===== src/rtl/fighter_pkg.sv =====
// Shared types and defaults for the per-fighter pose sequencer.
package fighter_pkg;

   // Pose select to the sprite ROM / palette mux; encodings are fixed by the ROM layout.
   typedef enum logic [3:0] {
      STAND       = 4'd0,
      CROUCH      = 4'd1,
      JUMP        = 4'd2,
      KICK        = 4'd3,
      PUNCH       = 4'd4,
      BLOCK       = 4'd5,
      CROUCHPUNCH = 4'd6,
      DEAD        = 4'd7,
      STAND2      = 4'd8,
      MOVE        = 4'd9
   } pose_t;

   typedef enum logic [3:0] {
      StIdle,
      StMove,
      StCrouch,
      StJump,
      StPunch,
      StKick,
      StCpunch,
      StBlock,
      StDead
   } fsm_state_t;

   localparam int unsigned DefPunchFrames  = 12;
   localparam int unsigned DefKickFrames   = 16;
   localparam int unsigned DefCpunchFrames = 12;
   localparam int unsigned DefActiveStart  = 4;
   localparam int unsigned DefActiveEnd    = 7;
   localparam int unsigned DefJumpFrames   = 32;
   localparam int unsigned DefJumpStep     = 4;
   localparam int unsigned DefIdlePeriod   = 30;

   // Ground-level command decode; first match wins, both walk keys cancel out.
   function automatic fsm_state_t ground_eval(input logic jump, input logic kick,
                                              input logic punch, input logic block,
                                              input logic crouch, input logic move_l,
                                              input logic move_r);
      fsm_state_t res;
      if (jump)                 res = StJump;
      else if (kick)            res = StKick;
      else if (punch)           res = StPunch;
      else if (block)           res = StBlock;
      else if (crouch)          res = StCrouch;
      else if (move_l ^ move_r) res = StMove;
      else                      res = StIdle;
      return res;
   endfunction

   function automatic logic is_attack(input fsm_state_t s);
      return (s == StPunch) || (s == StKick) || (s == StCpunch);
   endfunction

endpackage


===== src/rtl/fighter_pose_sequencer_if.sv =====
// Command/status bundle between game logic (master) and the pose sequencer (slave).
interface fighter_pose_sequencer_if;
   logic                frame_tick;
   logic                move_l;
   logic                move_r;
   logic                crouch;
   logic                jump;
   logic                punch;
   logic                kick;
   logic                block;
   logic                health_zero;
   logic                restart;
   fighter_pkg::pose_t  pose;
   logic [7:0]          jump_dy;
   logic                attack_active;
   logic                busy;

   modport master (
      output frame_tick, move_l, move_r, crouch, jump, punch, kick, block, health_zero, restart,
      input  pose, jump_dy, attack_active, busy
   );

   modport slave (
      input  frame_tick, move_l, move_r, crouch, jump, punch, kick, block, health_zero, restart,
      output pose, jump_dy, attack_active, busy
   );
endinterface


===== src/rtl/jump_profile.sv =====
// Jump height generator: rises JUMP_STEP per tick for half the jump, then falls back to 0.
module jump_profile #(
   parameter int unsigned JUMP_FRAMES = 32,
   parameter int unsigned JUMP_STEP   = 4
) (
   input  logic       i_clk,
   input  logic       i_rst_n,
   input  logic       i_start,
   input  logic       i_step,
   input  logic       i_clear,
   output logic       o_done,
   output logic [7:0] o_dy
);
   localparam logic [7:0] Half = 8'(JUMP_FRAMES / 2);
   localparam logic [7:0] Last = 8'(JUMP_FRAMES - 1);
   localparam logic [7:0] Step = 8'(JUMP_STEP);

   logic [7:0] r_cnt;
   logic [7:0] r_dy;

   assign o_done = i_step && (r_cnt == Last);
   assign o_dy   = r_dy;

   // Height and frame count; start/clear both return to ground level.
   always_ff @(posedge i_clk) begin
      if (!i_rst_n || i_clear || i_start) begin
         r_cnt <= '0;
         r_dy  <= '0;
      end else if (i_step) begin
         r_dy  <= (r_cnt < Half) ? (r_dy + Step) : (r_dy - Step);
         r_cnt <= o_done ? '0 : (r_cnt + 8'd1);
      end
   end
endmodule


===== src/rtl/fighter_pose_sequencer.sv =====
// Per-fighter pose FSM: turns commands and KO status into a registered pose per frame.
module fighter_pose_sequencer
   import fighter_pkg::*;
#(
   parameter int unsigned PUNCH_FRAMES  = DefPunchFrames,
   parameter int unsigned KICK_FRAMES   = DefKickFrames,
   parameter int unsigned CPUNCH_FRAMES = DefCpunchFrames,
   parameter int unsigned ACTIVE_START  = DefActiveStart,
   parameter int unsigned ACTIVE_END    = DefActiveEnd,
   parameter int unsigned JUMP_FRAMES   = DefJumpFrames,
   parameter int unsigned JUMP_STEP     = DefJumpStep,
   parameter int unsigned IDLE_PERIOD   = DefIdlePeriod
) (
   input logic                     Clk,
   input logic                     Reset_n,
   fighter_pose_sequencer_if.slave bus
);
   localparam logic [7:0] PunchLast  = 8'(PUNCH_FRAMES - 1);
   localparam logic [7:0] KickLast   = 8'(KICK_FRAMES - 1);
   localparam logic [7:0] CpunchLast = 8'(CPUNCH_FRAMES - 1);
   localparam logic [7:0] ActStart   = 8'(ACTIVE_START);
   localparam logic [7:0] ActEnd     = 8'(ACTIVE_END);
   localparam logic [7:0] IdleLast   = 8'(IDLE_PERIOD - 1);

   fsm_state_t r_state;
   pose_t      r_pose;
   logic [7:0] r_cnt;
   logic [7:0] r_idle_cnt;
   logic       r_attack_active;
   logic       r_busy;

   fsm_state_t w_next;
   pose_t      w_pose_d;
   logic [7:0] w_cnt_d;
   logic [7:0] w_idle_cnt_d;
   logic       w_entering;
   logic       w_jump_done;
   logic [7:0] w_jump_dy;

   jump_profile #(
      .JUMP_FRAMES (JUMP_FRAMES),
      .JUMP_STEP   (JUMP_STEP)
   ) u_jump_profile (
      .i_clk   (Clk),
      .i_rst_n (Reset_n),
      .i_start ((w_next == StJump) && (r_state != StJump)),
      .i_step  ((r_state == StJump) && bus.frame_tick && !bus.health_zero),
      .i_clear (bus.health_zero),
      .o_done  (w_jump_done),
      .o_dy    (w_jump_dy)
   );

   // Next state: tick-gated transitions, with KO/restart acting on any cycle.
   always_comb begin
      w_next = r_state;
      case (r_state)
         StIdle, StMove, StBlock: begin
            if (bus.frame_tick) begin
               w_next = ground_eval(bus.jump, bus.kick, bus.punch, bus.block, bus.crouch,
                                    bus.move_l, bus.move_r);
            end
         end
         StCrouch: begin
            if (bus.frame_tick) begin
               if (bus.punch) w_next = StCpunch;
               else if (!bus.crouch) begin
                  w_next = ground_eval(bus.jump, bus.kick, bus.punch, bus.block, bus.crouch,
                                       bus.move_l, bus.move_r);
               end
            end
         end
         StPunch:  if (bus.frame_tick && (r_cnt == PunchLast)) w_next = StIdle;
         StKick:   if (bus.frame_tick && (r_cnt == KickLast)) w_next = StIdle;
         StCpunch: begin
            if (bus.frame_tick && (r_cnt == CpunchLast)) begin
               w_next = bus.crouch ? StCrouch : StIdle;
            end
         end
         StJump:   if (w_jump_done) w_next = StIdle;
         StDead:   if (bus.restart) w_next = StIdle;
         default:  w_next = StIdle;
      endcase
      if (bus.health_zero) w_next = StDead;
   end

   // Pose and counters for the next state; counters are zero outside their own state.
   always_comb begin
      w_entering   = (w_next != r_state);
      w_pose_d     = STAND;
      w_cnt_d      = '0;
      w_idle_cnt_d = '0;
      case (w_next)
         StIdle: begin
            if (!w_entering) begin
               w_pose_d     = r_pose;
               w_idle_cnt_d = r_idle_cnt;
               if (bus.frame_tick) begin
                  if (r_idle_cnt == IdleLast) begin
                     w_idle_cnt_d = '0;
                     w_pose_d     = (r_pose == STAND2) ? STAND : STAND2;
                  end else begin
                     w_idle_cnt_d = r_idle_cnt + 8'd1;
                  end
               end
            end
         end
         StMove:   w_pose_d = MOVE;
         StCrouch: w_pose_d = CROUCH;
         StJump:   w_pose_d = JUMP;
         StBlock:  w_pose_d = BLOCK;
         StDead:   w_pose_d = DEAD;
         StPunch, StKick, StCpunch: begin
            w_pose_d = (w_next == StPunch) ? PUNCH : (w_next == StKick) ? KICK : CROUCHPUNCH;
            if (!w_entering) w_cnt_d = bus.frame_tick ? (r_cnt + 8'd1) : r_cnt;
         end
         default:  w_pose_d = STAND;
      endcase
   end

   // State and registered outputs.
   always_ff @(posedge Clk) begin
      if (!Reset_n) begin
         r_state         <= StIdle;
         r_pose          <= STAND;
         r_cnt           <= '0;
         r_idle_cnt      <= '0;
         r_attack_active <= 1'b0;
         r_busy          <= 1'b0;
      end else begin
         r_state         <= w_next;
         r_pose          <= w_pose_d;
         r_cnt           <= w_cnt_d;
         r_idle_cnt      <= w_idle_cnt_d;
         r_attack_active <= is_attack(w_next) && (w_cnt_d >= ActStart) && (w_cnt_d <= ActEnd);
         r_busy          <= is_attack(w_next) || (w_next == StJump);
      end
   end

   assign bus.pose          = r_pose;
   assign bus.jump_dy       = w_jump_dy;
   assign bus.attack_active = r_attack_active;
   assign bus.busy          = r_busy;
endmodule


===== src/flat_wrapper.sv =====
// flat-port wrapper written by rule: the top's interface ports become plain ports
module fighter_pose_sequencer_flat import fighter_pkg::*;
#(
   parameter int unsigned PUNCH_FRAMES  = DefPunchFrames,
   parameter int unsigned KICK_FRAMES   = DefKickFrames,
   parameter int unsigned CPUNCH_FRAMES = DefCpunchFrames,
   parameter int unsigned ACTIVE_START  = DefActiveStart,
   parameter int unsigned ACTIVE_END    = DefActiveEnd,
   parameter int unsigned JUMP_FRAMES   = DefJumpFrames,
   parameter int unsigned JUMP_STEP     = DefJumpStep,
   parameter int unsigned IDLE_PERIOD   = DefIdlePeriod
)
  (Clk, Reset_n, bus_frame_tick, bus_move_l, bus_move_r, bus_crouch, bus_jump, bus_punch, bus_kick, bus_block, bus_health_zero, bus_restart, bus_pose, bus_jump_dy, bus_attack_active, bus_busy);
  fighter_pose_sequencer_if bus_i ();
  input logic Clk;
  input logic Reset_n;
  input wire logic [$bits(bus_i.frame_tick)-1:0] bus_frame_tick;
  input wire logic [$bits(bus_i.move_l)-1:0] bus_move_l;
  input wire logic [$bits(bus_i.move_r)-1:0] bus_move_r;
  input wire logic [$bits(bus_i.crouch)-1:0] bus_crouch;
  input wire logic [$bits(bus_i.jump)-1:0] bus_jump;
  input wire logic [$bits(bus_i.punch)-1:0] bus_punch;
  input wire logic [$bits(bus_i.kick)-1:0] bus_kick;
  input wire logic [$bits(bus_i.block)-1:0] bus_block;
  input wire logic [$bits(bus_i.health_zero)-1:0] bus_health_zero;
  input wire logic [$bits(bus_i.restart)-1:0] bus_restart;
  output wire logic [$bits(bus_i.pose)-1:0] bus_pose;
  output wire logic [$bits(bus_i.jump_dy)-1:0] bus_jump_dy;
  output wire logic [$bits(bus_i.attack_active)-1:0] bus_attack_active;
  output wire logic [$bits(bus_i.busy)-1:0] bus_busy;
  assign bus_i.frame_tick = bus_frame_tick;
  assign bus_i.move_l = bus_move_l;
  assign bus_i.move_r = bus_move_r;
  assign bus_i.crouch = bus_crouch;
  assign bus_i.jump = bus_jump;
  assign bus_i.punch = bus_punch;
  assign bus_i.kick = bus_kick;
  assign bus_i.block = bus_block;
  assign bus_i.health_zero = bus_health_zero;
  assign bus_i.restart = bus_restart;
  assign bus_pose = bus_i.pose;
  assign bus_jump_dy = bus_i.jump_dy;
  assign bus_attack_active = bus_i.attack_active;
  assign bus_busy = bus_i.busy;
  fighter_pose_sequencer #(.PUNCH_FRAMES(PUNCH_FRAMES), .KICK_FRAMES(KICK_FRAMES), .CPUNCH_FRAMES(CPUNCH_FRAMES), .ACTIVE_START(ACTIVE_START), .ACTIVE_END(ACTIVE_END), .JUMP_FRAMES(JUMP_FRAMES), .JUMP_STEP(JUMP_STEP), .IDLE_PERIOD(IDLE_PERIOD)) u_core (.Clk(Clk), .Reset_n(Reset_n), .bus(bus_i));
endmodule

===== config.mk =====
export PLATFORM = ihp-sg13g2
export DESIGN_NAME = fighter_pose_sequencer_flat
export DESIGN_NICKNAME = d
export VERILOG_FILES = /design/src/rtl/fighter_pkg.sv /design/src/rtl/fighter_pose_sequencer_if.sv /design/src/rtl/jump_profile.sv /design/src/rtl/fighter_pose_sequencer.sv /design/src/flat_wrapper.sv
export SDC_FILE = /design/constraint.sdc
export NUM_CORES = 1
export LEC_CHECK = 0
export BUFFER_PORTS_ARGS = -buffer_cell sg13g2_buf_4
export CAP_MARGIN = 20
export CORE_UTILIZATION = 45
export CTS_CLUSTER_DIAMETER = 30
export DETAILED_ROUTE_END_ITERATION = 10
export PLACE_DENSITY = 0.67
export SLEW_MARGIN = 20
export SYNTH_ARGS = -nofsm -noshare
export SYNTH_HDL_FRONTEND = slang
export SYNTH_SLANG_ARGS = --single-unit

===== constraint.sdc =====
create_clock -name Clk -period 1.6 [get_ports Clk]
set_input_delay 0.24 -clock Clk [delete_from_list [all_inputs] [get_ports Clk]]
set_output_delay 0.24 -clock Clk [all_outputs]
set_load 0.02 [all_outputs]

==> out/results.ini, run 1 <==
[global_routing]
grt_pass1_vias = 2539
grt_start_max_net_pins = 9
grt_first_pass_wirelength_mm = 14.56
antenna_found_initial = 0
grt_remaining_overflow = 0
grt_usage_pct = 6.612

[clock_network]
cts.sink_count = 40
clk_latency_ps = 230
cts_buffer_depth = 2
clk_pin_slew_worst_paths_ps = 50
cts_root_buf = buf_4
tritoncts = done
h-tree-depth = 3
numCtsBuffers = 9

[finish]
finalNonFillerCells = 455
drive_gt1_share_pct = 21.54
area_growth_pct = 30.63
nets = 469
antenna_cells = 0

[synth]
synth_area_leaders = dfrbpq_1 (41%), xnor2_1 (5.2%), nor2_1 (5.0%)
yosysTopAreaCellShare_pct = 41.25
synth-main-ff-cell = dfrbpq_1
ys_types = 42
yosysSeqAreaShare_pct = 41.25
synth_common_cells = dfrbpq_1 (40), nor2_1 (33), nand2_1 (18), a21oi_1 (17), xnor2_1 (17)
yosysMostFrequentCell = dfrbpq_1
synth_cells = 306
ys_ff_latch = 40
yosysTopAreaCell = dfrbpq_1
netlist_area_sq_um = 4750
yosysWarningCount = 1
synth.avg_cell_area_sq_um = 15.52

[detailed_routing]
drtPass1Iterations = 4
wl_mm = 8.716
drc = 0
ant_nets = 0
drt_iter0_drc = 169
drt-vias-per-instance = 5.541
vias = 2521
wl_per_cell_microns = 19.16

[power_and_ir_drop]
p_sw_uw = 362.0
internal_power_mw = 1.702
ir_drop_v = 0.003799
p_per_area_nw_per_um2 = 332.7
comb_power_share_pct = 12.7
p_seq_share_pct = 67.0
p_clk_share_pct = 20.3
power.leakage_nw = 269.3
swShare_pct = 17.54
power_mw = 2.064

[timing]
fmax_mhz = 600.5
drv_fanout = 0
relSlewSlack_pct = 91.00
fin_ws_ps = -65.14
grt_setup_unrepaired = true
finalSetupTns_ps = -648.8
min_period_over_period_pct = 104.1
setup_violations = 21
hold_ws_ps = 190.0
post-route-min-period_ps = 1665
hold_viol = 0
final_max_slew_viol_count = 0
tightest_slew_ps = 225.6
fin_worst_skew_ps = 10.06

[placement]
io_buffers = 23
dp_hpwl_mm = 6.712
pre_cts_slack_ps = -251.0
dp_cells = 434
globalplace.congestion = 0.4803

[setup_path]
path_max_fanout = 7
critPathSlowestCell = or4_1
critPathMostFrequentCell = buf_2
slowest_delay_ps = 270
arrival_ps = 1760
required_ps = 1690
end_kind = flop
timing.rr.end = u_core.bus.pose[0]$_SDFFE_PN0P_
crit_chain = buf_2 > nor2b_2 > and4_1 > a22oi_1 > nand3b_1 > a21oi_2 > or4_1 > buf_2 > buf_2 > or2_1 > o21ai_1
start_kind = flop
reg2reg_depth = 11
critPathKind = flop to flop
timing.rr.start = u_core.r_state[1]$_SDFF_PN0_
rrSetupSlack_ps = -70

[floorplanning]
fp.dieArea_sq_um = 18970
core_area_sq_um = 10050
die_h_microns = 137.7
taps = 0
fp-row-count = 26
die_w_microns = 137.7
initial_utilization_pct = 47.27
io_pins = 26

[min_path]
min_path_cells = 3
hold_start = Reset_n
holdPathEnd = u_core.bus.pose[1]$_SDFFE_PN0P_
hold_class = input pin to flop

[status]
violations = setup timing
outcome = finished, violations left

[job]
drv_cap = 0

critical path, delay by kind of cell (launching register included):
kind                   cells  cell delay [ps]
AO/OA/AOI/OAI              3              250
buffers and inverters      3              290
flip-flops                 1              230
AND/OR/NAND/NOR            5              750
final cells by class:
type	count	area (sq um)
multi-input combinational	235	2607
inverter	16	92.53
tie	42	304.8
sequential	40	1967
timing repair buffer	113	1103
fill	562	3843
clock buffer	9	130.6
metrics by stage:
step | utilization, % | instance area [sq um]
3_3_place_gp | 57.67 | 5795
4_1_cts | 60.83 | 6113
3_5_place_dp | 57.67 | 5795
6_report | 61.76 | 6205
5_1_grt | 61.76 | 6205
2_1_floorplan | - | 5040
flip-flops by register name (all words and copies together), names as in the netlist:
register	count
u_core.r_state	4
u_core.bus.pose	4
u_core.u_jump_profile.r_cnt	8
u_core.u_jump_profile.o_dy	6
u_core.r_cnt	8
u_core.r_idle_cnt	8
u_core.bus.busy	1
u_core.bus.attack_active	1
timing repair:
action                     in CTS  in global routing
setup buffers                  14                  6
resized for setup              21                 17
setup endpoints to repair      34                 36
hold buffers                    0                  0
pin swaps                      34                 19
power by group through the flow:
stage          Combinational [mW]  Sequential [mW]  Clock, mW
2_1_floorplan               0.145             1.40          0
3_3_place_gp                0.228             1.40          0
3_5_place_dp                0.229             1.40          0
4_1_cts                     0.248             1.38      0.441
5_1_grt                     0.291             1.38      0.482
6_report                    0.262             1.38      0.418
worst max path at each step:
stage,start,to,slack [ps],cells after the start
after floorplan,u_core.r_state[1]$_SDFF_PN0_,u_core.r_cnt[0]$_SDFF_PN0_,0.1,12
after global placement,bus_frame_tick,u_core.bus.attack_active$_SDFF_PN0_,-240,9
after detailed placement,bus_frame_tick,u_core.bus.attack_active$_SDFF_PN0_,-250,9
after CTS,u_core.r_cnt[2]$_SDFF_PN0_,u_core.r_idle_cnt[7]$_SDFFE_PP0P_,-70,9
after global routing,u_core.r_cnt[1]$_SDFF_PN0_,u_core.r_idle_cnt[7]$_SDFFE_PP0P_,-200,9
final,u_core.r_state[1]$_SDFF_PN0_,u_core.bus.pose[0]$_SDFFE_PN0P_,-70,11
cells in the final DEF, fill, tap and decap left out, types with 13 or more instances in the layout:
cell / synthesis / layout
xor2_1: 14 / 14
nand2_1: 18 / 13
buf_4: 5 / 34
o21ai_1: 13 / 13
inv_1: 14 / 13
and2_1: 15 / 14
buf_1: 4 / 72
xnor2_1: 17 / 17
nor2_1: 33 / 32
dfrbpq_1: 40 / 36
tiehi: 1 / 40
metal layers:
layer | global-route usage (%) | up-vias | routed length, microns
Metal5 | 0 | - | 0
Metal4 | 0 | 0 | 360
Metal3 | 10.16 | 72 | 3739
Metal2 | 17.16 | 1108 | 4616
Metal1 | - | 1341 | -
logic make-up (layout without fill, tap and decap cells):
family / Yosys count / count (layout) / share of synthesized area (%)
AOI/OAI and AO/OA: 46 / 46 / 10.12
xor gates and xnor gates: 31 / 31 / 9.473
buffers and inverters: 29 / 138 / 6.188
DFF: 40 / 40 / 41.25
muxes: 4 / 4 / 1.528
other: 2 / 42 / 0.3056
and+or+nand+nor: 154 / 154 / 31.13
(Power assumes the default switching activity.)
==> run 2: changes to the inputs <==
==> constraint.sdc (replaced) <==
create_clock -name Clk -period 1.4 [get_ports Clk]
set_input_delay 0.21 -clock Clk [delete_from_list [all_inputs] [get_ports Clk]]
set_output_delay 0.21 -clock Clk [all_outputs]
set_load 0.02 [all_outputs]
==> run 2 against run 1 <==
- the run still ends with setup timing unresolved
- flip-flop and latch count did not move
- register-to-register slack worse by 220 ps
- clock-buffer cell count grew 7
- worst setup slack got worse by 220 ps
- largest power group unchanged
==> out/results.ini, run 2 (synthesis results as in run 1) <==
[timing]
drv_fanout = 0
post-route-min-period_ps = 1681
min_period_over_period_pct = 120.0
fin_worst_skew_ps = 9.071
hold_viol = 0
tightest_slew_ps = 219.2
relSlewSlack_pct = 91.26
fin_ws_ps = -280.6
grt_setup_unrepaired = true
hold_ws_ps = 144.3
final_max_slew_viol_count = 0
setup_violations = 36
fmax_mhz = 595.0

[placement]
pre_cts_slack_ps = -335.0
io_buffers = 23
dp_hpwl_mm = 6.712
globalplace.congestion = 0.4763
placed_area_sq_um = 5993

[detailed_routing]
drt-vias-per-instance = 5.116
vias = 2512
drt_iter0_drc = 188
wl_per_cell_microns = 17.37
drc = 0
ant_nets = 0
drtPass1Iterations = 4
wl_mm = 8.531

[floorplanning]
fp.dieArea_sq_um = 18970
die_h_microns = 137.7
fp-row-count = 26
core_area_sq_um = 10050
io_pins = 26
taps = 0
initial_utilization_pct = 47.27
die_w_microns = 137.7

[setup_path]
crit_chain = buf_8 > nor2_2 > and4_1 > a22oi_1 > nand3b_1 > buf_2 > a21oi_2 > or4_1 > buf_2 > buf_1 > or2_1 > o21ai_1
path_max_fanout = 8
timing.rr.start = u_core.r_state[3]$_SDFF_PN0_
critPathMostFrequentCell = buf_2
slowest_delay_ps = 270
critPathKind = flop to flop
critPathSlowestCell = or4_1
end_kind = flop
start_kind = flop
startpoint = u_core.r_state[3]$_SDFF_PN0_
required_ps = 1500
arrival_ps = 1780

[global_routing]
grt_pass1_vias = 2628
grt_first_pass_wirelength_mm = 14.63
grt_usage_pct = 6.564
grt_remaining_overflow = 0
antenna_found_initial = 0
grt_start_max_net_pins = 9

[clock_network]
cts_buffer_depth = 2
tritoncts = done
cts.sink_count = 40
cts_root_buf = buf_4
h-tree-depth = 3
clk_pin_slew_worst_paths_ps = 50
clk_latency_ps = 230
numCtsBuffers = 9

[finish]
nets = 498
stdcell_area_sq_um = 6443
layout_common_cells = buf_1 (112), tiehi (40), buf_4 (33), dfrbpq_1 (33), nor2_1 (29)
layout_commonest_cell = buf_1
drive_gt1_share_pct = 18.74
antenna_cells = 0
finish.utilization_pct = 64.12
area_growth_pct = 35.64
top_regs = u_core.r_cnt (8), u_core.r_idle_cnt (8), u_core.u_jump_profile.r_cnt (8)
nFillCells = 539

[min_path]
hold_start = Reset_n
hold_class = input pin to flop

[power_and_ir_drop]
ir_drop_v = 0.003018
p_per_area_nw_per_um2 = 381.7
power.leakage_nw = 254.5
power_mw = 2.460

[job]
drv_cap = 0

[status]
violations = setup timing
outcome = finished, violations left

-- run 2: path summary, 6_finish.rpt --
kind / to / slack, ps / cells past startpoint
max: u_core.bus.pose[0]$_SDFFE_PN0P_ / -280 / 12
min: u_core.r_state[1]$_SDFF_PN0_ / 140 / 2
max reg2reg: u_core.bus.pose[0]$_SDFFE_PN0P_ / -280 / 12
min reg2reg: u_core.bus.pose[0]$_SDFFE_PN0P_ / 330 / 2
-- run 2: what timing repair did --
item / in CTS / in global routing
hold endpoints to repair: 0 / 0
setup buffers: 20 / 1
pin swaps: 18 / 5
setup endpoints to repair: 36 / 38
hold buffers: 0 / 0
gates resized for setup: 17 / 8
-- run 2: per-layer routing --
metal   vias to the layer above  global-route usage, %  routed length, microns
Metal2                     1057                  16.75                    4658
Metal5                        -                      0                       0
Metal3                       48                  10.25                    3630
Metal4                        0                0.07314                     242
Metal1                     1407                      -                       -
-- run 2: power by group --
part	internal [mW]	switching, mW
clock network	0.292	0.274
logic	0.152	0.163
registers	1.57	0.0114
total	2.01	0.448
-- run 2: final cells by class --
type,count,area (sq um),area share (%)
tie cells,42,304.8,4.731
inverters,16,90.72,1.408
flip-flops and latches,40,1972,30.61
repair buffers,142,1301,20.19
clock buffers,16,181.4,2.816
multi-input cells,235,2593,40.24
-- run 2: critical path, delay by kind of cell (launching register included) --
kind / cells / cell delay [ps]
buf+inv: 4 / 370
flops: 1 / 210
compound gates: 3 / 220
simple gates: 5 / 750
-- run 2: metrics by stage --
stage	setup TNS (ps)	cells
finish	-7496	491
global route	-12240	491
CTS	-7124	491
detailed placement	-9948	457
global placement	-9463	457
floorplan	-2398	346
